## config.mk

```make
export PLATFORM = asap7
export DESIGN_NAME = conv_window_sched
export DESIGN_NICKNAME = d
export VERILOG_FILES = /design/src/rtl/conv_pkg.sv /design/src/rtl/conv_raster_cnt.sv /design/src/rtl/conv_window_sched.sv
export SDC_FILE = /design/constraint.sdc
export NUM_CORES = 1
export LEC_CHECK = 0
export BUFFER_PORTS_ARGS = -buffer_cell BUFx2_ASAP7_75t_R
export CAP_MARGIN = 20
export CORE_MARGIN = 0.75
export CORE_UTILIZATION = 50
export CORNER = BC
export DETAILED_ROUTE_END_ITERATION = 10
export GPL_ROUTABILITY_DRIVEN = 0
export MAX_ROUTING_LAYER = M5
export PLACE_DENSITY = 0.74
export SETUP_SLACK_MARGIN = 10.0
export SYNTH_ARGS = -nofsm -noshare
export SYNTH_HDL_FRONTEND = slang
export SYNTH_SLANG_ARGS = --single-unit
```

## constraint.sdc

```tcl
# times in ps, capacitances in fF
create_clock -name clk -period 220 [get_ports clk]
set_clock_uncertainty 15 [all_clocks]
set_input_delay 11 -clock clk [delete_from_list [all_inputs] [get_ports clk]]
set_output_delay 11 -clock clk [all_outputs]
set_load 3 [all_outputs]
```

## src/rtl/conv_pkg.sv

```systemverilog
// conv_pkg: FSM encodings, kernel constants and counter-width helpers shared by the convolution path
package conv_pkg;

    localparam int KERNEL_W = 3;
    localparam int KERNEL_H = 3;

    typedef enum logic [1:0] {
        ST_IDLE  = 2'd0,
        ST_RUN   = 2'd1,
        ST_DRAIN = 2'd2
    } conv_state_e;

    localparam logic [1:0] S_IDLE  = ST_IDLE;
    localparam logic [1:0] S_RUN   = ST_RUN;
    localparam logic [1:0] S_DRAIN = ST_DRAIN;

    // Counter width for a range of n values; never narrower than one bit
    function automatic int cnt_w(input int n);
        return (n > 1) ? $clog2(n) : 1;
    endfunction

endpackage

```

## src/rtl/conv_raster_cnt.sv

```systemverilog
// conv_raster_cnt: raster row/col counter with line-buffer select and last-pixel flag
module conv_raster_cnt
    import conv_pkg::*;
#(
    parameter int Img_W = 512,
    parameter int Img_H = 512
) (
    input  logic                       clk,
    input  logic                       reset,
    input  logic                       clr,
    input  logic                       inc,
    output logic [cnt_w(Img_W)-1:0]    col,
    output logic [cnt_w(Img_H)-1:0]    row,
    output logic                       wsel,
    output logic                       last
);

    localparam int CW = cnt_w(Img_W);
    localparam int RW = cnt_w(Img_H);
    localparam logic [CW-1:0] COL_MAX = CW'(Img_W - 1);
    localparam logic [RW-1:0] ROW_MAX = RW'(Img_H - 1);

    logic col_end;

    assign col_end = col == COL_MAX;
    assign last    = col_end && row == ROW_MAX;

    // Advance one pixel per increment; the row holds at the last row so the frame never wraps
    always_ff @(posedge clk) begin
        if (reset || clr) begin
            col  <= '0;
            row  <= '0;
            wsel <= 1'b0;
        end else if (inc) begin
            col <= col_end ? '0 : col + 1'b1;
            if (col_end && !last) begin
                row  <= row + 1'b1;
                wsel <= ~wsel;
            end
        end
    end

endmodule

```

## src/rtl/conv_window_sched.sv

```systemverilog
// conv_window_sched: raster-scan pixel intake, line-buffer write control and 3x3 window scheduling
module conv_window_sched
    import conv_pkg::*;
#(
    parameter int Datawidth = 8,
    parameter int Img_W     = 512,
    parameter int Img_H     = 512,
    parameter int K_W       = KERNEL_W,
    parameter int K_H       = KERNEL_H
) (
    input  logic                       clk,
    input  logic                       reset,
    input  logic                       start,
    input  logic                       pix_valid,
    output logic                       pix_ready,
    input  logic [Datawidth-1:0]       pix_data,
    output logic [1:0]                 lb_we,
    output logic [cnt_w(Img_W)-1:0]    lb_addr,
    output logic [Datawidth-1:0]       lb_wdata,
    output logic                       win_valid,
    output logic [cnt_w(Img_H)-1:0]    win_row,
    output logic [cnt_w(Img_W)-1:0]    win_col,
    input  logic                       mac_ready,
    output logic                       busy,
    output logic                       frame_done
);

    localparam int CW = cnt_w(Img_W);
    localparam int RW = cnt_w(Img_H);
    localparam logic [RW-1:0] ROW_OFS = RW'(K_H - 1);
    localparam logic [CW-1:0] COL_OFS = CW'(K_W - 1);

    logic [1:0]    state;
    logic [1:0]    next_state;
    logic [CW-1:0] col;
    logic [RW-1:0] row;
    logic          wsel;
    logic          last;
    logic          accept;
    logic          consume;
    logic          fire;
    logic          clr;

    assign busy      = state != S_IDLE;
    assign pix_ready = state == S_RUN && (!win_valid || mac_ready);
    assign accept    = pix_valid && pix_ready;
    assign consume   = win_valid && mac_ready;
    assign fire      = accept && row >= ROW_OFS && col >= COL_OFS;
    assign clr       = state == S_IDLE && start;

    conv_raster_cnt #(
        .Img_W (Img_W),
        .Img_H (Img_H)
    ) u_cnt (
        .clk   (clk),
        .reset (reset),
        .clr   (clr),
        .inc   (accept),
        .col   (col),
        .row   (row),
        .wsel  (wsel),
        .last  (last)
    );

    // Frame sequencing: idle until start, run until the last pixel, drain until its window is taken
    always_comb begin
        next_state = (state == S_IDLE && start)              ? S_RUN   :
                     (state == S_RUN && accept && last)      ? S_DRAIN :
                     (state == S_DRAIN && consume)           ? S_IDLE  : state;
    end

    // State register and end-of-frame pulse
    always_ff @(posedge clk) begin
        if (reset) begin
            state      <= S_IDLE;
            frame_done <= 1'b0;
        end else begin
            state      <= next_state;
            frame_done <= state == S_DRAIN && consume;
        end
    end

    // Line-buffer write port: one-hot enable only in the accept cycle, address/data hold otherwise
    always_ff @(posedge clk) begin
        if (reset) begin
            lb_we    <= 2'b00;
            lb_addr  <= '0;
            lb_wdata <= '0;
        end else begin
            lb_we <= accept ? (wsel ? 2'b10 : 2'b01) : 2'b00;
            if (accept) begin
                lb_addr  <= col;
                lb_wdata <= pix_data;
            end
        end
    end

    // Window descriptor: a newly fired window wins over consumption of the previous one
    always_ff @(posedge clk) begin
        if (reset) begin
            win_valid <= 1'b0;
            win_row   <= '0;
            win_col   <= '0;
        end else begin
            win_valid <= fire || (win_valid && !mac_ready);
            if (fire) begin
                win_row <= row - ROW_OFS;
                win_col <= col - COL_OFS;
            end
        end
    end

endmodule

```

==> results.yml, run 1 <==
setup_path:
  cpMaxStageDelayCell: "OR5x2"
  worstReg2RegEnd: "u_cnt.col[4]"
  crit_chain: "OR4x1 -> OR5x2 -> XNOR2x2 -> AND2x2"
  endpoint_kind: "register"
  cp_slowest_stage_delay_ps: 56
  crit_path_end: "u_cnt.col[4]"
  cp-start-kind: "register"
  path_max_fanout: 14
  timing.rr.start: "u_cnt.col[2]"
  r2r_slack_ps: 16
  cp_data_required_time_ps: 246
  path_class: "reg -> reg"
  reg2reg_depth: 4
  cp-startpoint: "u_cnt.col[2]"
  critPathArrivalTime_ps: 230
detailed_routing:
  drtPass1Iterations: 4
  wl_um: 886
  drc: 0
  postRouteAntennaNets: 0
  wl_m3_um: 429
  dr.first_iter.drc_count: 59
  m2Wirelength_um: 348
  route.m4.wl_um: 81
  drt-vias-per-instance: 6.62
  vias: 3481
  wl_per_cell_um: 1.68
finish:
  stdcell_count: 526
  drive_above_1_share_pct: 47.1
  nFillCells: 483
  fin_nets: 464
  diodes: 0
  area_growth_pct: 21.2
yosys:
  yosys_warnings: 1
  postSynthAreaPerCell_um2: 0.129
  synth_area_um2: 46.2
  yosysTopAreaCell: "DFFHQNx1"
  ys_seq_elements: 60
  synthArstFlopShare_pct: 0
  yosysSeqAreaShare_pct: 37.8
  synth_cells: 359
  synthTopCellsByCount: "60 x DFFHQNx1, 60 x INVx1, 29 x OR2x2, 26 x OA211x2, 21 x BUFx2"
  synthTopCellsByArea: "DFFHQNx1 38%, OA211x2 6.6%, INVx1 5.7%"
  synthesis.nets: 372
  synthFlopType: "DFFHQNx1"
  yosysUniqueCellTypes: 36
  netlist.area_leader.share_pct: 37.8
power:
  p_leak_uw: 0.0379
  power_density_mw_per_mm2: 14800
  ir_worst_vdd_uv: 6010
floorplanning:
  rows: 35
  io_pins: 54
  die_w_um: 11.1
  die_h_um: 11.1
  initial_core_util_pct: 51.2
  dieArea_um2: 124
  core_area_um2: 90.3
sta:
  report.final.setup_viol: 0
  finalSetupTns_ps: 0
  fin_ws_ps: 15.7
  period_share_pct: 92.9
  tightest_slew_ps: 101
  slew_violations: 0
  slew_headroom_pct: 68.6
  grt_setup_unrepaired: "false"
  hold_viol: 0
  period_minus_slack_ps: 204
  max_clock_freq_mhz: 4890
clocking:
  path_clk_slew_ps: 24
  cts.sinks: 60
  clockBufferDepth: 2
  ctsHtreeMaxLevel: 3
  numCtsBuffers: 9
  cts_root_buffer: "BUFx2"
  clock_latency_ps: 45
  cts_tree: "built"
status:
  status: "finished clean"
run:
  drv_cap: 0
placed_design:
  dp_hpwl_um: 621
  dp_cells: 482
  io_buffers: 53
  post-place-ws_ps: 9.37
grt:
  track_usage_pct: 11.8
  grt_max_degree: 28
  grt_pass1_vias: 3278
  overflow: 0
  grt_pass1_wl_um: 1450
worst_hold_path:
  hold_class: "in -> reg"
## registers in the layout, summed over array words and instances (netlist names), 2 cells and up
name,cells
lb_addr,9
u_cnt.col,9
u_cnt.row,9
win_col,9
win_row,9
lb_wdata,8
lb_we,2
state,2
## critical path: cells and delay by family, from the launching register on
kind | cells | cell delay, ps
AND/OR/NAND/NOR | 3 | 103
XOR/XNOR | 1 | 29
flip-flops | 1 | 48
## layout by cell type, fill, tap and decap left out, types with 8 or more instances in the layout
| master | instances |
|---|---|
| OR5x1 | 19 |
| OA211x2 | 26 |
| AND3x1 | 15 |
| INVx1 | 60 |
| NAND2x1 | 12 |
| DFFHQNx1 | 59 |
| NOR2x1 | 14 |
| OAI21x1 | 18 |
| BUFx2 | 85 |
| OR4x1 | 8 |
| OR3x1 | 9 |
| BUFx3 | 32 |
| OR2x2 | 29 |
## what timing repair did
action / in CTS / in global routing
setup endpoints to repair: 0 / 13
resized for setup: 0 / 2
hold endpoints to repair: 30 / 0
hold buffers: 23 / 0
setup buffers: 0 / 5
## metrics by stage
| stage | power [uW] | instance area [um^2] | hold slack, ps | util (%) |
|---|---|---|---|---|
| 2_1_floorplan | 494 | 46.3 | 9.90 | - |
| 4_1_cts | 828 | 55.5 | 0.105 | 61.5 |
| 5_1_grt | 845 | 56.0 | 0.518 | 62.0 |
| 3_5_place_dp | 513 | 52.1 | 27.3 | 57.7 |
| 6_report | 828 | 56.0 | 1.31 | 62.0 |
| 3_3_place_gp | 513 | 52.1 | 26.3 | 57.7 |
## final cells by class
class	count	area [um^2]	area share [%]
timing repair buffer	111	8.78	15.7
sequential	60	17.5	31.3
multi-input combinational	209	23.4	41.7
clock inverter	1	0.102	0.182
clock buffer	15	1.59	2.84
inverter	60	2.62	4.68
tap	70	2.04	3.64
## logic make-up after synthesis
group	after synthesis	share of synthesized area, %
flops	60	37.8
compound gates	72	19.8
simple gates	128	27.6
buf+inv	90	11.6
xor+xnor	9	3.12
## report_power, final
| group | internal (uW) | switching, uW | total [uW] |
|---|---|---|---|
| Clock | 162 | 160 | 322 |
| Combinational | 38.5 | 43.0 | 81.5 |
| Sequential | 420 | 4.76 | 425 |
| Total | 621 | 207 | 828 |
## layer usage
layer,track usage (%),vias up,part of all wire [%]
M6,-,0,0
M5,2.62,0,2.9
M1,-,1424,-
M7,-,-,0
M4,2.71,36,9.1
M3,17.8,195,48
M2,21.0,1826,39
## how the worst min path moves through the flow
stage | start | endpoint | slack [ps] | cells after the start
detailed placement | mac_ready | frame_done | 27 | 3
global placement | mac_ready | frame_done | 26 | 3
floorplan | mac_ready | frame_done | 10 | 2
finish | reset | lb_we[1] | 1 | 4
CTS | reset | lb_we[1] | 0.1 | 4
global route | mac_ready | frame_done | 0.5 | 5
No activity file was read; power rests on OpenSTA's default activity.
==> run 2, diff against run 1 <==
--- a/config.mk
+++ b/config.mk
@@ -17,4 +17,6 @@
 export SETUP_SLACK_MARGIN = 10.0
 export SYNTH_ARGS = -nofsm -noshare
 export SYNTH_HDL_FRONTEND = slang
+export SYNTH_HIERARCHICAL = 1
+export SYNTH_MINIMUM_KEEP_SIZE = 0
 export SYNTH_SLANG_ARGS = --single-unit
==> results.yml, run 2 <==
sta:
  finalSetupTns_ps: -26.1
  period_minus_slack_ps: 228
  fin_ws_ps: -7.72
  max_clock_freq_mhz: 4390
  period_share_pct: 104
  slew_headroom_pct: 82.2
  tightest_slew_ps: 56.8
  grt_setup_unrepaired: "true"
  slew_violations: 0
  fin_worst_hold_slack_ps: 1.44
  hold_viol: 0
  report.final.setup_viol: 8
detailed_routing:
  postRouteAntennaNets: 0
  wl_per_cell_um: 1.57
  drtPass1Iterations: 4
  drt-vias-per-instance: 6.09
  dr.first_iter.drc_count: 51
  wl_um: 817
  drc: 0
  vias: 3168
grt:
  m2_usage_pct: 21.6
  overflow: 0
  grt_pass1_wl_um: 1360
  track_usage_pct: 12.1
  grt_max_degree: 36
  m4_usage_pct: 2.76
  grt.busiest_layer: "M2"
  use_m3_pct: 18.0
  grt_pass1_vias: 3028
setup_path:
  timing.rr.start: "state[1]"
  path_class: "reg -> reg"
  critPathArrivalTime_ps: 245
  cp-start-kind: "register"
  r2r_slack_ps: -8
  reg2reg_depth: 9
  path_max_fanout: 4
  worstReg2RegEnd: "u_cnt/row[8]"
  cp_data_required_time_ps: 237
  endpoint_kind: "register"
finish:
  diodes: 0
  drive_above_1_share_pct: 48.0
  final_cell_mix: "86 x BUFx2, 64 x INVx1, 60 x DFFHQNx1, 59 x BUFx3, 20 x NAND2x1"
  stdcell_count: 520
  area_growth_pct: 31.6
  fin_nets: 464
  final_common_cell: "BUFx2"
  fin_util_pct: 67.2
floorplanning:
  core_area_um2: 80.8
  die_w_um: 10.6
  rows: 33
  die_h_um: 10.6
  dieArea_um2: 112
  initial_core_util_pct: 51.0
  io_pins: 54
yosys:
  synth_cells: 316
  yosysTopAreaCell: "DFFHQNx1"
  postSynthAreaPerCell_um2: 0.131
  synthFlopType: "DFFHQNx1"
  synthTopCellsByArea: "DFFHQNx1 42%, INVx1 7.1%, AOI211x1 6.4%"
  synthesis.nets: 329
  synthArstFlopShare_pct: 0
  synth_area_um2: 41.3
  yosys_warnings: 33
  yosysSeqAreaShare_pct: 42.4
  yosysUniqueCellTypes: 31
  ys_seq_elements: 60
  netlist.area_leader.share_pct: 42.4
  synthTopCellsByCount: "67 x INVx1, 60 x DFFHQNx1, 20 x NAND2x1, 19 x OA211x2, 15 x AOI211x1"
  yosysMostFrequentCell: "INVx1"
power:
  power_density_mw_per_mm2: 13900
  ir_worst_vdd_uv: 4080
  p_leak_uw: 0.0379
  power_uw: 753
clocking:
  cts.sinks: 60
  clock_latency_ps: 44
  ctsHtreeMaxLevel: 3
  numCtsBuffers: 9
  cts_tree: "built"
  clockBufferDepth: 2
  cts_root_buffer: "BUFx2"
  path_clk_slew_ps: 21
placed_design:
  io_buffers: 53
  dp_cells: 466
  dp_hpwl_um: 566
worst_hold_path:
  hold_depth: 5
  hold_class: "in -> reg"
  hold_path_end: "lb_we[1]"
  min_from: "reset"
status:
  status: "finished, violations left"
  violations: "setup timing"
run:
  drv_cap: 0
[run 2: how the worst max path moves through the flow]
stage / from / to / slack [ps]
floorplan: state[1] / u_cnt/row[5] / -42
global placement: win_valid / u_cnt/row[6] / -10
detailed placement: win_valid / u_cnt/col[5] / -12
CTS: state[1] / u_cnt/row[8] / -4
global route: win_valid / u_cnt/row[8] / -12
finish: state[1] / u_cnt/row[8] / -8
[run 2: timing repair]
action / 4_1_cts / 5_1_grt
resized for setup: 3 / 2
pin swaps: 14 / 8
hold endpoints to repair: 28 / 0
hold buffers: 24 / 0
setup endpoints to repair: 28 / 34
gates cloned: 0 / 1
setup buffers: 14 / 2
[run 2: layout make-up]
type | instances | area, um^2
fillers | 417 | 26.5
multi-input cells | 173 | 19.4
flip-flops and latches | 60 | 17.5
repair buffers | 140 | 11.3
inverters | 67 | 3.02
well taps | 66 | 1.92
clock buffers | 13 | 1.12
clock inverters | 1 | 0.0729
[run 2: per-stage QoR]
stage	setup slack (ps)	area [um^2]
2_1_floorplan	-41.5	41.5
3_3_place_gp	-9.63	49.9
3_5_place_dp	-11.7	49.9
4_1_cts	-3.70	54.0
5_1_grt	-12.0	54.3
6_report	-7.72	54.3
[run 2: logic make-up (layout without fill, tap and decap cells)]
group / count (synthesis) / in the layout / synth area share (%)
simple gates: 107 / 107 / 25.6
xor+xnor: 8 / 8 / 3.14
compound gates: 58 / 58 / 18.1
flops: 60 / 60 / 42.4
buf+inv: 83 / 221 / 10.7
[run 2: where the power goes]
group | internal, uW | leakage, uW | total [uW] | switching [uW]
clock | 99.8 | 0.000788 | 243 | 143
combinational | 40.3 | 0.0273 | 85.2 | 44.9
sequential | 421 | 0.00987 | 425 | 4.23
total | 561 | 0.0379 | 753 | 192
[run 2: per-layer routing]
metal  routed length (um)  up-vias
M7                      0        -
M1                      -     1332
M6                      0        0
M4                     79       30
M5                     22        0
M2                    332     1620
M3                    383      186
[run 2: worst max-delay path: stages (launching register included)]
cell,delay [ps]
DFFHQNx1,43
INVx1,10
OR4x2,35
INVx3,9
INVx4,5
OR4x1,29
OR2x2,23
OR3x1,22
BUFx3,14
AOI211x1,9
